--- src/rtl/mitm_session_controller.sv ---
// -----------------------------------------------------------------------------
// mitm_session_controller
//
// Glue between the two UART receivers/transmitters and the mode-select button
// of the UART man-in-the-middle top level.
//
//   * Bytes received on if0 are sent out on if1, and bytes received on if1 are
//     sent out on if0. Each byte is forwarded, substituted, dropped or
//     ROT13-encoded according to the active mode.
//   * Owns the one-hot mode register. A mode change requested during a session
//     is deferred until that session ends.
//   * Each direction has a small FIFO and a transmitter handshake FSM.
//   * Tracks session activity (comm_active) using an idle timeout.
//
// Ports:
//   sys_clk, rst              clock, synchronous active-high reset
//   mode_next                 single-cycle pulse requesting the next mode
//   mode_leds                 one-hot active mode
//   comm_active               session in progress
//   overflow                  sticky: a byte was dropped on a full FIFO
//   if0_rx_data/if0_rx_valid  byte strobe from the if0 receiver
//   if1_rx_data/if1_rx_valid  byte strobe from the if1 receiver
//   if0_tx_data/if0_tx_start  byte and start pulse to the if0 transmitter
//   if0_tx_ready              if0 transmitter idle
//   if1_tx_data/if1_tx_start  byte and start pulse to the if1 transmitter
//   if1_tx_ready              if1 transmitter idle
// -----------------------------------------------------------------------------

// -----------------------------------------------------------------------------
// mitm_direction
//
// One direction of the relay: a FIFO_DEPTH-entry FIFO followed by a
// transmitter handshake FSM. It issues a one-cycle start pulse when the
// transmitter is ready. It then waits for the transmitter to go busy and
// become ready again before it launches the next byte.
//
// Ports:
//   sys_clk, rst     clock, synchronous active-high reset
//   push_valid/data  byte to enqueue (already transformed)
//   push_dropped     pulse: push_valid hit a full FIFO and the byte was lost
//   tx_ready         transmitter idle
//   tx_data/start    byte and one-cycle start pulse to the transmitter
//   fifo_empty       no bytes queued
//   fsm_idle         handshake FSM is in IDLE
// -----------------------------------------------------------------------------
module mitm_direction #(
    parameter int NUM_DATA_BITS = 8,
    parameter int FIFO_DEPTH    = 4
) (
    input  logic                     sys_clk,
    input  logic                     rst,
    input  logic                     push_valid,
    input  logic [NUM_DATA_BITS-1:0] push_data,
    output logic                     push_dropped,
    input  logic                     tx_ready,
    output logic [NUM_DATA_BITS-1:0] tx_data,
    output logic                     tx_start,
    output logic                     fifo_empty,
    output logic                     fsm_idle
);

    localparam int AW = (FIFO_DEPTH > 1) ? $clog2(FIFO_DEPTH) : 1;

    typedef enum logic [1:0] {
        TX_IDLE,
        TX_WAIT_BUSY,
        TX_WAIT_DONE
    } tx_state_t;

    tx_state_t state, state_next;

    logic [NUM_DATA_BITS-1:0] mem [FIFO_DEPTH];
    logic [AW-1:0]            wr_ptr, rd_ptr;
    logic [AW:0]              count;
    logic                     full;
    logic                     pop;
    logic                     do_push;

    assign fifo_empty = (count == '0);
    assign full       = (count == (AW+1)'(FIFO_DEPTH));
    assign fsm_idle   = (state == TX_IDLE);

    // A full FIFO can still accept a byte when the head is popped on the
    // same edge.
    assign do_push      = push_valid && (!full || pop);
    assign push_dropped = push_valid && full && !pop;

    // Handshake FSM next-state logic. A byte is popped only from IDLE with
    // the transmitter ready. The FSM then sees the transmitter through a full
    // busy period before it returns to IDLE.
    always_comb begin
        state_next = state;
        pop        = 1'b0;
        case (state)
            TX_IDLE: begin
                if (!fifo_empty && tx_ready) begin
                    pop        = 1'b1;
                    state_next = TX_WAIT_BUSY;
                end
            end
            TX_WAIT_BUSY: begin
                if (!tx_ready) begin
                    state_next = TX_WAIT_DONE;
                end
            end
            TX_WAIT_DONE: begin
                if (tx_ready) begin
                    state_next = TX_IDLE;
                end
            end
            default: state_next = TX_IDLE;
        endcase
    end

    // State register plus the registered start pulse and data. tx_data keeps
    // the last byte sent until the next pop.
    always_ff @(posedge sys_clk) begin
        if (rst) begin
            state    <= TX_IDLE;
            tx_start <= 1'b0;
            tx_data  <= '0;
        end else begin
            state    <= state_next;
            tx_start <= pop;
            if (pop) begin
                tx_data <= mem[rd_ptr];
            end
        end
    end

    // FIFO storage. It needs no reset because the pointers and count define
    // which entries are valid.
    always_ff @(posedge sys_clk) begin
        if (do_push) begin
            mem[wr_ptr] <= push_data;
        end
    end

    // FIFO pointers and occupancy. The depth is a power of two, so the
    // pointers wrap naturally.
    always_ff @(posedge sys_clk) begin
        if (rst) begin
            wr_ptr <= '0;
            rd_ptr <= '0;
            count  <= '0;
        end else begin
            if (do_push) begin
                wr_ptr <= wr_ptr + 1'b1;
            end
            if (pop) begin
                rd_ptr <= rd_ptr + 1'b1;
            end
            case ({do_push, pop})
                2'b10:   count <= count + 1'b1;
                2'b01:   count <= count - 1'b1;
                default: count <= count;
            endcase
        end
    end

endmodule

module mitm_session_controller #(
    parameter int                       NUM_DATA_BITS       = 8,
    parameter int                       MODE_WIDTH          = 4,
    parameter int                       FIFO_DEPTH          = 4,
    parameter int                       IDLE_TIMEOUT_CYCLES = 1250,
    parameter logic [NUM_DATA_BITS-1:0] SUB_BYTE            = 8'h3F
) (
    input  logic                     sys_clk,
    input  logic                     rst,
    input  logic                     mode_next,
    output logic [MODE_WIDTH-1:0]    mode_leds,
    output logic                     comm_active,
    output logic                     overflow,
    input  logic [NUM_DATA_BITS-1:0] if0_rx_data,
    input  logic                     if0_rx_valid,
    input  logic [NUM_DATA_BITS-1:0] if1_rx_data,
    input  logic                     if1_rx_valid,
    output logic [NUM_DATA_BITS-1:0] if0_tx_data,
    output logic                     if0_tx_start,
    input  logic                     if0_tx_ready,
    output logic [NUM_DATA_BITS-1:0] if1_tx_data,
    output logic                     if1_tx_start,
    input  logic                     if1_tx_ready
);

    localparam int CW = $clog2(IDLE_TIMEOUT_CYCLES + 1);

    localparam logic [NUM_DATA_BITS-1:0] CH_UP_A = NUM_DATA_BITS'(8'h41);
    localparam logic [NUM_DATA_BITS-1:0] CH_UP_M = NUM_DATA_BITS'(8'h4D);
    localparam logic [NUM_DATA_BITS-1:0] CH_UP_Z = NUM_DATA_BITS'(8'h5A);
    localparam logic [NUM_DATA_BITS-1:0] CH_LO_A = NUM_DATA_BITS'(8'h61);
    localparam logic [NUM_DATA_BITS-1:0] CH_LO_M = NUM_DATA_BITS'(8'h6D);
    localparam logic [NUM_DATA_BITS-1:0] CH_LO_Z = NUM_DATA_BITS'(8'h7A);
    localparam logic [NUM_DATA_BITS-1:0] ROT_AMT = NUM_DATA_BITS'(13);

    typedef enum logic [3:0] {
        MODE_FORWARD     = 4'b0001,
        MODE_SUB0_BLOCK1 = 4'b0010,
        MODE_SUB1_BLOCK0 = 4'b0100,
        MODE_ROT13       = 4'b1000
    } mode_t;

    mode_t                    mode;
    logic                     pending;
    logic [CW-1:0]            idle_cnt;

    logic                     a_valid, b_valid;
    logic [NUM_DATA_BITS-1:0] a_data, b_data;
    logic                     a_dropped, b_dropped;
    logic                     a_empty, b_empty;
    logic                     a_idle, b_idle;
    logic                     any_rx;
    logic                     session_end;

    function automatic mode_t advance(input mode_t m);
        case (m)
            MODE_FORWARD:     return MODE_SUB0_BLOCK1;
            MODE_SUB0_BLOCK1: return MODE_SUB1_BLOCK0;
            MODE_SUB1_BLOCK0: return MODE_ROT13;
            default:          return MODE_FORWARD;
        endcase
    endfunction

    // The first half of each alphabet moves up by 13 and the second half
    // moves down by 13, so the result never leaves its case.
    function automatic logic [NUM_DATA_BITS-1:0] rot13(input logic [NUM_DATA_BITS-1:0] b);
        if (b >= CH_UP_A && b <= CH_UP_Z) begin
            return (b <= CH_UP_M) ? b + ROT_AMT : b - ROT_AMT;
        end else if (b >= CH_LO_A && b <= CH_LO_Z) begin
            return (b <= CH_LO_M) ? b + ROT_AMT : b - ROT_AMT;
        end
        return b;
    endfunction

    assign mode_leds = MODE_WIDTH'(mode);
    assign any_rx    = if0_rx_valid | if1_rx_valid;

    // The session ends once the timeout has expired and both directions have
    // fully drained. This includes a byte that has been popped but whose
    // transmitter has not finished.
    assign session_end = comm_active && (idle_cnt == '0) && a_empty && b_empty
                         && a_idle && b_idle && !any_rx;

    // Per-byte transform selected by the mode register as it stands this
    // cycle. A mode change on the same edge therefore does not affect the
    // byte. FIFO A carries if0 -> if1, and FIFO B carries if1 -> if0.
    always_comb begin
        a_valid = if0_rx_valid;
        a_data  = if0_rx_data;
        b_valid = if1_rx_valid;
        b_data  = if1_rx_data;
        case (mode)
            MODE_SUB0_BLOCK1: begin
                a_data  = SUB_BYTE;
                b_valid = 1'b0;
            end
            MODE_SUB1_BLOCK0: begin
                b_data  = SUB_BYTE;
                a_valid = 1'b0;
            end
            MODE_ROT13: begin
                a_data = rot13(if0_rx_data);
                b_data = rot13(if1_rx_data);
            end
            default: begin
            end
        endcase
    end

    // Session tracking. Every received byte counts as activity and restarts
    // the timeout, including bytes that the mode drops. The counter reaches
    // zero IDLE_TIMEOUT_CYCLES edges after the last byte. comm_active falls on
    // the following edge if nothing is still in flight.
    always_ff @(posedge sys_clk) begin
        if (rst) begin
            comm_active <= 1'b0;
            idle_cnt    <= '0;
        end else begin
            if (any_rx) begin
                comm_active <= 1'b1;
                idle_cnt    <= CW'(IDLE_TIMEOUT_CYCLES);
            end else begin
                if (idle_cnt != '0) begin
                    idle_cnt <= idle_cnt - 1'b1;
                end
                if (session_end) begin
                    comm_active <= 1'b0;
                end
            end
        end
    end

    // Mode register. Outside a session a press advances the mode immediately.
    // During a session a press is only remembered, and any number of presses
    // collapse into a single advance. That advance is applied on the edge where
    // the session ends. A press on that same edge counts as the remembered one.
    always_ff @(posedge sys_clk) begin
        if (rst) begin
            mode    <= MODE_FORWARD;
            pending <= 1'b0;
        end else if (session_end) begin
            if (pending || mode_next) begin
                mode <= advance(mode);
            end
            pending <= 1'b0;
        end else if (mode_next) begin
            if (!comm_active) begin
                mode <= advance(mode);
            end else begin
                pending <= 1'b1;
            end
        end
    end

    // The overflow flag is sticky. Once either FIFO drops a byte it stays set
    // until reset.
    always_ff @(posedge sys_clk) begin
        if (rst) begin
            overflow <= 1'b0;
        end else if (a_dropped || b_dropped) begin
            overflow <= 1'b1;
        end
    end

    mitm_direction #(
        .NUM_DATA_BITS (NUM_DATA_BITS),
        .FIFO_DEPTH    (FIFO_DEPTH)
    ) u_dir_a (
        .sys_clk      (sys_clk),
        .rst          (rst),
        .push_valid   (a_valid),
        .push_data    (a_data),
        .push_dropped (a_dropped),
        .tx_ready     (if1_tx_ready),
        .tx_data      (if1_tx_data),
        .tx_start     (if1_tx_start),
        .fifo_empty   (a_empty),
        .fsm_idle     (a_idle)
    );

    mitm_direction #(
        .NUM_DATA_BITS (NUM_DATA_BITS),
        .FIFO_DEPTH    (FIFO_DEPTH)
    ) u_dir_b (
        .sys_clk      (sys_clk),
        .rst          (rst),
        .push_valid   (b_valid),
        .push_data    (b_data),
        .push_dropped (b_dropped),
        .tx_ready     (if0_tx_ready),
        .tx_data      (if0_tx_data),
        .tx_start     (if0_tx_start),
        .fifo_empty   (b_empty),
        .fsm_idle     (b_idle)
    );

endmodule

--- config.mk ---
export PLATFORM = asap7
export DESIGN_NAME = mitm_session_controller
export DESIGN_NICKNAME = d
export VERILOG_FILES = /design/src/rtl/mitm_session_controller.sv
export SDC_FILE = /design/constraint.sdc
export NUM_CORES = 1
export LEC_CHECK = 0
export ABC_AREA = 1
export ABC_CLOCK_PERIOD_IN_PS = 550
export BUFFER_PORTS_ARGS = -buffer_cell BUFx2_ASAP7_75t_R
export CORE_AREA = 1 1 13 16.2
export CORNER = WC
export DETAILED_ROUTE_END_ITERATION = 7
export DIE_AREA = 0 0 14 17.2
export PLACE_DENSITY = 0.81
export SLEW_MARGIN = 30
export SYNTH_ARGS = -nofsm -noshare
export SYNTH_HDL_FRONTEND = slang
export SYNTH_HIERARCHICAL = 1
export SYNTH_MINIMUM_KEEP_SIZE = 0
export SYNTH_SLANG_ARGS = --single-unit
--- constraint.sdc ---
# times in ps, capacitances in fF
create_clock -name sys_clk -period 550 [get_ports sys_clk]
set_clock_uncertainty 15 [all_clocks]
set_input_delay 27.5 -clock sys_clk [delete_from_list [all_inputs] [get_ports sys_clk]]
set_output_delay 27.5 -clock sys_clk [all_outputs]
set_load 1 [all_outputs]
==> impl_metrics.tcl, run 1 <==
set metrics [dict create \
    grt_max_degree 19 \
    cts_made_buffers 17 \
    crit_arrival_ps 621 \
    place.gp.congestion 0.529 \
    routed_wl_um 1570 \
    antenna_cells 0 \
    clockBufferDepth 2 \
    outcome "complete, no violations" \
    viasPerCell 6.47 \
    synth-seq-cells 118 \
    syn_nets 808 \
    cts_sinks 118 \
    r2r_start "mode_leds[0]" \
    path_class "flop to flop" \
    clock_power_share 0.286 \
    place_area_um2 100 \
    slew_headroom 0.379 \
    hold_violations 0 \
    hp-class "input pin to flop" \
    finalCritPeriodShare 0.955 \
    cp_data_required_time_ps 646 \
    grt_first_pass_wirelength_um 2670 \
    worst_setup_path_start_kind "flop" \
    crit_path_end_kind "flop" \
    final_nets 888 \
    place_ws_ps 28.0 \
    rows 56 \
    io_buffers 46 \
    grt_pass1_vias 6047 \
    die_area_um2 241 \
    clk_latency_ps 122 \
    share_comb_of_total_power 0.288 \
    syn-cell-area_um2 96.6 \
    fin_cells 990 \
    power.switching_uw 223 \
    pwr-share-seq 0.426 \
    synth.avg_cell_area_um2 0.123 \
    grt_util_all_layers 0.0832 \
    final_area_um2 108 \
    wl_m4_um 114 \
    synthCells 785 \
    ant_nets 0 \
    power.density_nw_per_um2 7250 \
    fillCellCount 933 \
    peakVddDrop_mv 2.39 \
    worst_slew_pin_slew_ps 199 \
    switching_share 0.284 \
    routed-via-count 6409 \
    cts_tree "built" \
    core_um2 180 \
    rsz0062_at_grt "no" \
    setup.worst_path.start "mode_leds[0]" \
    clkTransAtPathRegs_ps 21 \
    yosysSeqAreaShare 0.356 \
    setup_tns_ps 0 \
    synthDistinctLibCells 31 \
    h-tree-depth 4 \
    initial_core_util 0.535 \
    setup_viol 0 \
    die_w_um 14 \
    finalCriticalPeriod_ps 525 \
    area_growth_pct 11.8 \
    reg2reg_slack_ps 25 \
    drcViolationCount 0 \
    grt-ovfl-total 0 \
    wl_per_cell_um 1.58 \
    first_pass_iters 4 \
    crit_fanout 17 \
    ios 47 \
    cap_violations 0 \
    r2r_end "u_dir_a/mem[3][0]" \
    r2r_cells 10 \
    p_int_uw 560 \
    wl_m3_um 791 \
    die_h_um 17.2 \
    p_leak_nw 1240 \
    post-route-util 0.598 \
    place_inst 921 \
    first_iter_violations 89 \
    drv_slew 0 \
    yosys_warnings 34 \
    m2Wirelength_um 626 \
    hpwl_um 1150 \
    drive_above_1_share 0.300 \
    endpoint "u_dir_a/mem[3][0]" \
    root_buffer "BUFx4" \
    timing.fmax_mhz 1900 \
    postLayoutSetupSlackWorst_ps 25.0 \
]
state kept, by name, summed over array words and instances, names as in the netlist, 2 cells and up:
signal           flops
u_dir_a/rd_ptr       2
u_dir_b/tx_data      8
u_dir_a/count        3
u_dir_b/wr_ptr       2
u_dir_b/count        3
u_dir_a/tx_data      8
u_dir_a/mem         32
u_dir_b/rd_ptr       2
u_dir_a/state        2
mode_leds            4
idle_cnt            11
u_dir_a/wr_ptr       2
u_dir_b/mem         32
u_dir_b/state        2
cells in the final DEF (no fill, tap or decap), types with 7 or more instances in the layout:
master,synthesis,final
AOI21x1,45,45
NAND2x2,13,13
BUFx10,0,19
NOR2x2,9,9
AND2x2,39,39
BUFx2,19,95
NAND2x1,40,40
OAI21x1,29,29
NOR2x1,110,110
INVx2,12,14
AO21x2,7,7
OR3x1,9,9
INVx1,82,80
DFFHQNx1,118,118
OA21x2,28,28
NAND3x1,8,8
XOR2x2,12,12
AO21x1,141,141
AND3x1,29,29
synthesized netlist by cell type (all sizes together):
master / count / area [µm²]
NAND3: 10 / 1.87
NOR3: 2 / 0.452
AOI21: 45 / 5.25
OA211: 6 / 0.700
INV: 95 / 4.36
AO21: 148 / 13.0
AND3: 29 / 2.54
OAI21: 29 / 3.38
AND4: 4 / 0.408
AND2: 41 / 3.70
OR3: 9 / 0.787
NAND2: 53 / 5.39
NOR2: 119 / 10.9
XOR2: 12 / 1.92
OA21: 28 / 2.86
OAI22: 1 / 0.146
DFFHQN: 118 / 34.4
BUF: 34 / 4.16
XNOR2: 1 / 0.160
OR2: 1 / 0.0875
metal layers:
| layer | up-vias | global-route usage | part of all wire |
|---|---|---|---|
| M7 | - | 0 | 0 |
| M6 | 0 | 0 | 0 |
| M5 | 0 | 0.0241 | 0.021 |
| M4 | 40 | 0.0248 | 0.073 |
| M3 | 235 | 0.172 | 0.51 |
| M2 | 3418 | 0.185 | 0.40 |
| M1 | 2716 | - | - |
power by group through the flow:
stage,combinational [mW],clock (mW),sequential (mW)
2_1_floorplan,0.203,0,0.333
3_3_place_gp,0.219,0,0.339
3_5_place_dp,0.221,0,0.339
4_1_cts,0.226,0.226,0.333
5_1_grt,0.238,0.233,0.337
6_report,0.226,0.224,0.333
cell type report:
| type | instances | area [µm²] | area share |
|---|---|---|---|
| multi-input combinational | 538 | 53.6 | 0.497 |
| sequential | 118 | 34.4 | 0.319 |
| tap | 112 | 3.27 | 0.0302 |
| clock buffer | 27 | 4.94 | 0.0458 |
| timing repair buffer | 95 | 6.98 | 0.0647 |
| inverter | 95 | 4.39 | 0.0406 |
| clock inverter | 5 | 0.365 | 0.00338 |
how the worst min path moves through the flow:
| stage | slack, ps | cells past startpoint | endpoint | startpoint |
|---|---|---|---|---|
| after CTS | 2 | 5 | u_dir_b/mem[1][4] | if1_rx_data[4] |
| after detailed placement | 60 | 3 | u_dir_a/state[1] | if1_tx_ready |
| after global routing | 0.4 | 5 | u_dir_b/mem[2][4] | if1_rx_data[4] |
| final | 4 | 5 | u_dir_b/mem[2][4] | if1_rx_data[4] |
| after global placement | 58 | 3 | u_dir_a/state[1] | if1_tx_ready |
| after floorplan | 26 | 2 | pending | mode_next |
metrics by stage:
stage / power, mW / hold slack [ps]
after detailed placement: 0.561 / 59.7
after floorplan: 0.536 / 25.7
after global routing: 0.808 / 0.352
after global placement: 0.558 / 58.4
after CTS: 0.786 / 1.68
final: 0.783 / 4.14
what timing repair did:
action / in CTS / in global routing
endpoints found under the hold margin: 70 / 0
hold buffers: 37 / 0
resized for setup: 0 / 1
setup buffers: 0 / 0
endpoints found under the setup margin: 0 / 3
kinds of logic after synthesis:
family,synth area share
buffers and inverters,0.0882
AOI/OAI and AO/OA,0.263
xor gates and xnor gates,0.0216
DFF,0.356
and+or+nand+nor,0.271
critical path: stages (launching register included):
cell	delay (ps)
DFFHQNx1	90
AND2x2	45
AND3x1	29
INVx2	27
AND2x2	43
INVx1	28
AOI21x1	52
NAND2x2	39
NOR2x2	67
NOR2x1	33
AO21x2	42
Note: power is estimated with default switching activity, not from simulation.
==> run 2: changes to the inputs <==
- RECOVER_POWER: not set -> 100
==> run 2 against run 1 <==
Against the previous run:
- register-to-register slack about the same
- sequential share of layout area grew 0.11 points
- utilization fell by 0.21 points
- final cell count is the same
- first-iteration DRC count grew 19%
- routed wire length increased by 0.26%
- fmax about the same
- combinational power about the same
==> impl_metrics.tcl, run 2 (synthesis results as in run 1) <==
set metrics [dict create \
    crit_fanout 16 \
    wl_m3_um 795 \
    post-route-util 0.596 \
    root_buffer "BUFx4" \
    ant_nets 0 \
    cp_cell_sequence "AND2x2 > AND3x1 > INVx2 > AND2x2 > INVx1 > AOI21x1 > AND3x1 > BUFx2 > NOR2x1 > AO21x1" \
    hpwl_um 1150 \
    cts_setup_buffers 0 \
    final_area_um2 108 \
    grt_first_pass_wirelength_um 2670 \
    rows 56 \
    initial_core_util 0.535 \
    grt-ovfl-total 0 \
    die_h_um 17.2 \
    core_um2 180 \
    h-tree-depth 4 \
    drv_slew 0 \
    fin_cells 990 \
    grt_util_all_layers 0.0832 \
    place_inst 921 \
    power.density_nw_per_um2 7270 \
    use_m3 0.172 \
    m2Wirelength_um 631 \
    viasPerCell 6.47 \
    largestRegisters "u_dir_a/mem x32, u_dir_b/mem x32, idle_cnt x11" \
    area_growth_pct 11.4 \
    cts_sinks 118 \
    crit_path_end_kind "flop" \
    slowest_stage "DFFHQNx1" \
    clkTransAtPathRegs_ps 21 \
    cp_data_required_time_ps 646 \
    finalPower_uw 783 \
    ios 47 \
    place.gp.congestion 0.529 \
    die_area_um2 241 \
    fillCellCount 943 \
    final_cell_mix "AO21x1, DFFHQNx1, NOR2x1" \
    timing.fmax_mhz 1900 \
    setup.worst_path.start "mode_leds[3]" \
    final_nets 888 \
    hold_violations 0 \
    antenna_cells 0 \
    slew_headroom 0.375 \
    clk_latency_ps 121 \
    die_w_um 14 \
    cap_violations 0 \
    grt_max_degree 19 \
    peakVddDrop_mv 2.39 \
    grt_busiest_layer "M2" \
    first_iter_violations 106 \
    routed_wl_um 1570 \
    routed-via-count 6410 \
    finalCritPeriodShare 0.955 \
    wl_m4_um 111 \
    p_leak_nw 1230 \
    drcViolationCount 0 \
    first_pass_iters 4 \
    finalCriticalPeriod_ps 525 \
    crit_arrival_ps 621 \
    drive_above_1_share 0.292 \
    cts_made_buffers 17 \
    path_class "flop to flop" \
    hp-class "input pin to flop" \
    min_from "if1_rx_data[4]" \
    grt.m2_usage 0.185 \
    worst_setup_path_start_kind "flop" \
    gr-usage-m4 0.0248 \
    multi_input_comb_area_um2 53.3 \
    cts_tree "built" \
    seqCellArea_um2 34.4 \
    setup_tns_ps 0 \
    wl_per_cell_um 1.58 \
    final_common_cell "AO21x1" \
    slowest_delay_ps 86 \
    clockBufferDepth 2 \
    grt_pass1_vias 6047 \
    io_buffers 46 \
    worst_slew_pin_slew_ps 200 \
    outcome "complete, no violations" \
    setup_viol 0 \
    rsz0062_at_grt "no" \
    r2r_start "mode_leds[3]" \
    place_area_um2 100 \
]
run 2: cell count changes in the layout (fill, tap and decap cells not counted), moves of 2 or more:
cell     previous run  this run
NAND2x2            13        11
BUFx3               4         2
INVx1              80        83
INVx2              14        11
NAND2x1            40        42
BUFx2              95        97
run 2: worst paths after layout:
path,endpoint,slack (ps),cells past startpoint
min,u_dir_b/mem[2][4],5,5
max reg2reg,u_dir_b/mem[0][1],25,10
min reg2reg,pending,67,1
max,u_dir_b/mem[0][1],25,10
run 2: layout make-up:
type,instances,share of cell area
repair buffers,95,0.0646
clock inverters,5,0.00339
clock buffers,27,0.0459
well taps,112,0.0303
inverters,95,0.0404
multi-input cells,538,0.496
flip-flops and latches,118,0.320
run 2: where the power goes:
part	switching [mW]	internal [mW]	total, mW	leakage, nW
combinational	0.104	0.120	0.225	781
clock	0.0788	0.145	0.224	105
sequential	0.0392	0.294	0.333	344
run 2: critical path, delay by kind of cell, from the launching register on:
kind / cells / cell delay, ps
AO/OA/AOI/OAI: 2 / 90
buffers and inverters: 3 / 124
flip-flops: 1 / 86
AND/OR/NAND/NOR: 5 / 195
run 2: repair_timing:
action,4_1_cts,5_1_grt
endpoints found under the hold margin,70,0
setup endpoints to repair,0,3
hold buffers,37,0
gates resized for setup,0,1
run 2: per-layer routing:
metal,up-vias,share of wire
M3,237,0.51
M2,3420,0.40
M5,0,0.019
M6,0,0
M7,-,0
M4,35,0.071
M1,2718,-
run 2: per-stage QoR:
step	setup slack (ps)	hold WS, ps
after floorplan	-1.59	25.7
after global placement	38.2	58.4
after detailed placement	28.0	59.7
after CTS	20.6	1.68
after global routing	2.50	0.352
final	24.9	4.89
==> run 3: changes to the inputs <==
- ABC_CLOCK_PERIOD_IN_PS: 550 -> 489
- CORE_AREA: 1 1 13 16.2 -> 1 1 12.4 15.4
- DIE_AREA: 0 0 14 17.2 -> 0 0 13.4 16.4
- PLACE_DENSITY: 0.81 -> 0.85
- clock period: 550 -> 489 ps (I/O delays scaled with it)
==> run 3 against run 2 <==
Against the previous run:
- combinational power grew 18%
- total power grew 20%
- design area grew 3.9%
- clock-buffer cell count shrank 5
- clock power grew 34%
- critical endpoint is now u_dir_a/mem[3][2]
- largest cell class unchanged
- highest routed layer unchanged
==> impl_metrics.tcl, run 3 (synthesis results as in run 1) <==
set metrics [dict create \
    outcome "complete, no violations" \
    place.gp.congestion 0.534 \
    drv_slew 0 \
    routed-via-count 6763 \
    root_buffer "BUFx4" \
    min_from "if1_rx_valid" \
    worst_slew_pin_slew_ps 184 \
    drcViolationCount 0 \
    hpwl_um 1270 \
    h-tree-depth 4 \
    path_class "flop to flop" \
    clk_latency_ps 123 \
    io_buffers 46 \
    final_cell_mix "AO21x1, DFFHQNx1, NOR2x1" \
    grt_max_degree 19 \
    grt_util_all_layers 0.101 \
    clock_power_share 0.319 \
    crit_path_end_kind "flop" \
    crit_fanout 8 \
    rows 53 \
    seqCellArea_um2 34.4 \
    place_inst 927 \
    grt_pass1_vias 6535 \
    largestRegisters "u_dir_a/mem x32, u_dir_b/mem x32, idle_cnt x11" \
    drive_above_1_share 0.314 \
    first_pass_iters 4 \
    ios 47 \
    power.switching_uw 278 \
    wl_per_cell_um 1.77 \
    rsz0062_at_grt "yes" \
    ant_nets 0 \
    p_leak_nw 1310 \
    grt-ovfl-total 0 \
    place_area_um2 101 \
    cts_made_buffers 17 \
    cts_sinks 118 \
    final_common_cell "AO21x1" \
    fillCellCount 752 \
    clkTransAtPathRegs_ps 24 \
    power.density_nw_per_um2 8390 \
    first_iter_violations 69 \
    setup_viol 0 \
    die_w_um 13.4 \
    finalCriticalPeriod_ps 479 \
    die_area_um2 220 \
    core_um2 162 \
    multi_input_comb_area_um2 54.2 \
    fin_cells 1010 \
    cts_tree "built" \
    share_comb_of_total_power 0.283 \
    hold_violations 0 \
    p_int_uw 659 \
    grt_first_pass_wirelength_um 2920 \
    final_nets 914 \
    finalPower_uw 938 \
    viasPerCell 6.70 \
    setup.worst_path.start "mode_leds[1]" \
    final_area_um2 112 \
    switching_share 0.296 \
    antenna_cells 0 \
    area_growth_pct 15.8 \
    timing.fmax_mhz 2090 \
    finalCritPeriodShare 0.980 \
    slew_headroom 0.426 \
    peakVddDrop_mv 3.37 \
    initial_core_util 0.595 \
    pwr-share-seq 0.398 \
    clockBufferDepth 2 \
    cp_data_required_time_ps 574 \
    r2r_start "mode_leds[1]" \
    worst_setup_path_start_kind "flop" \
    cap_violations 0 \
    crit_arrival_ps 565 \
    die_h_um 16.4 \
    hp-class "input pin to flop" \
    hold-worst-slack_ps 4.27 \
    routed_wl_um 1790 \
]
## run 3: cell count changes in the layout (fill, tap and decap cells not counted), moves of 4 or more
cell,delta
BUFx2,+15
INVx3,-4
INVx5,+5
NOR2x1,+4
## run 3: repair_timing
item	4_1_cts	5_1_grt
endpoints found under the setup margin	0	46
hold buffers	41	1
resized for setup	0	4
setup buffers	0	4
endpoints found under the hold margin	74	4
## run 3: final timing paths
path,to,slack (ps),cells after the start
worst max-delay path,u_dir_a/mem[3][2],10,9
worst min-delay path,comm_active,4,5
worst max register to register,u_dir_a/mem[3][2],10,9
worst min register to register,comm_active,70,1
## run 3: layer usage
metal | global-route usage | vias up | wire length [µm]
M5 | 0.0249 | 0 | 31
M4 | 0.0262 | 36 | 133
M6 | 0 | 0 | 0
M1 | - | 2773 | -
M7 | 0 | - | 0
M2 | 0.209 | 3635 | 637
M3 | 0.228 | 319 | 986
## run 3: power by group through the flow
| stage | logic (mW) | registers [mW] | clock network (mW) |
|---|---|---|---|
| 3_3_place_gp | 0.252 | 0.379 | 0 |
| 5_1_grt | 0.278 | 0.376 | 0.309 |
| 2_1_floorplan | 0.229 | 0.375 | 0 |
| 6_report | 0.265 | 0.373 | 0.300 |
| 3_5_place_dp | 0.257 | 0.380 | 0 |
| 4_1_cts | 0.263 | 0.373 | 0.300 |
## run 3: through the flow
| step | setup TNS (ps) | utilization | worst slack [ps] |
|---|---|---|---|
| global route | -21.3 | 0.689 | -4.26 |
| floorplan | -20.3 | - | -6.29 |
| CTS | 0 | 0.684 | 0.589 |
| detailed placement | 0 | 0.623 | 4.15 |
| finish | 0 | 0.689 | 9.54 |
| global placement | 0 | 0.623 | 15.7 |
## run 3: area by class of cell
cell class | count | area share
clock buffers | 22 | 0.0468
well taps | 106 | 0.0276
clock inverters | 10 | 0.0154
multi-input cells | 543 | 0.485
flip-flops and latches | 118 | 0.308
inverters | 95 | 0.0406
repair buffers | 116 | 0.0769
## run 3: critical path: stages (launching register included)
cell,delay [ps]
DFFHQNx1,85
AND2x2,44
AND3x4,41
INVx5,16
AND2x4,33
INVx4,14
AOI21x1,43
NAND2x2,48
NOR2x1,66
AO21x1,47
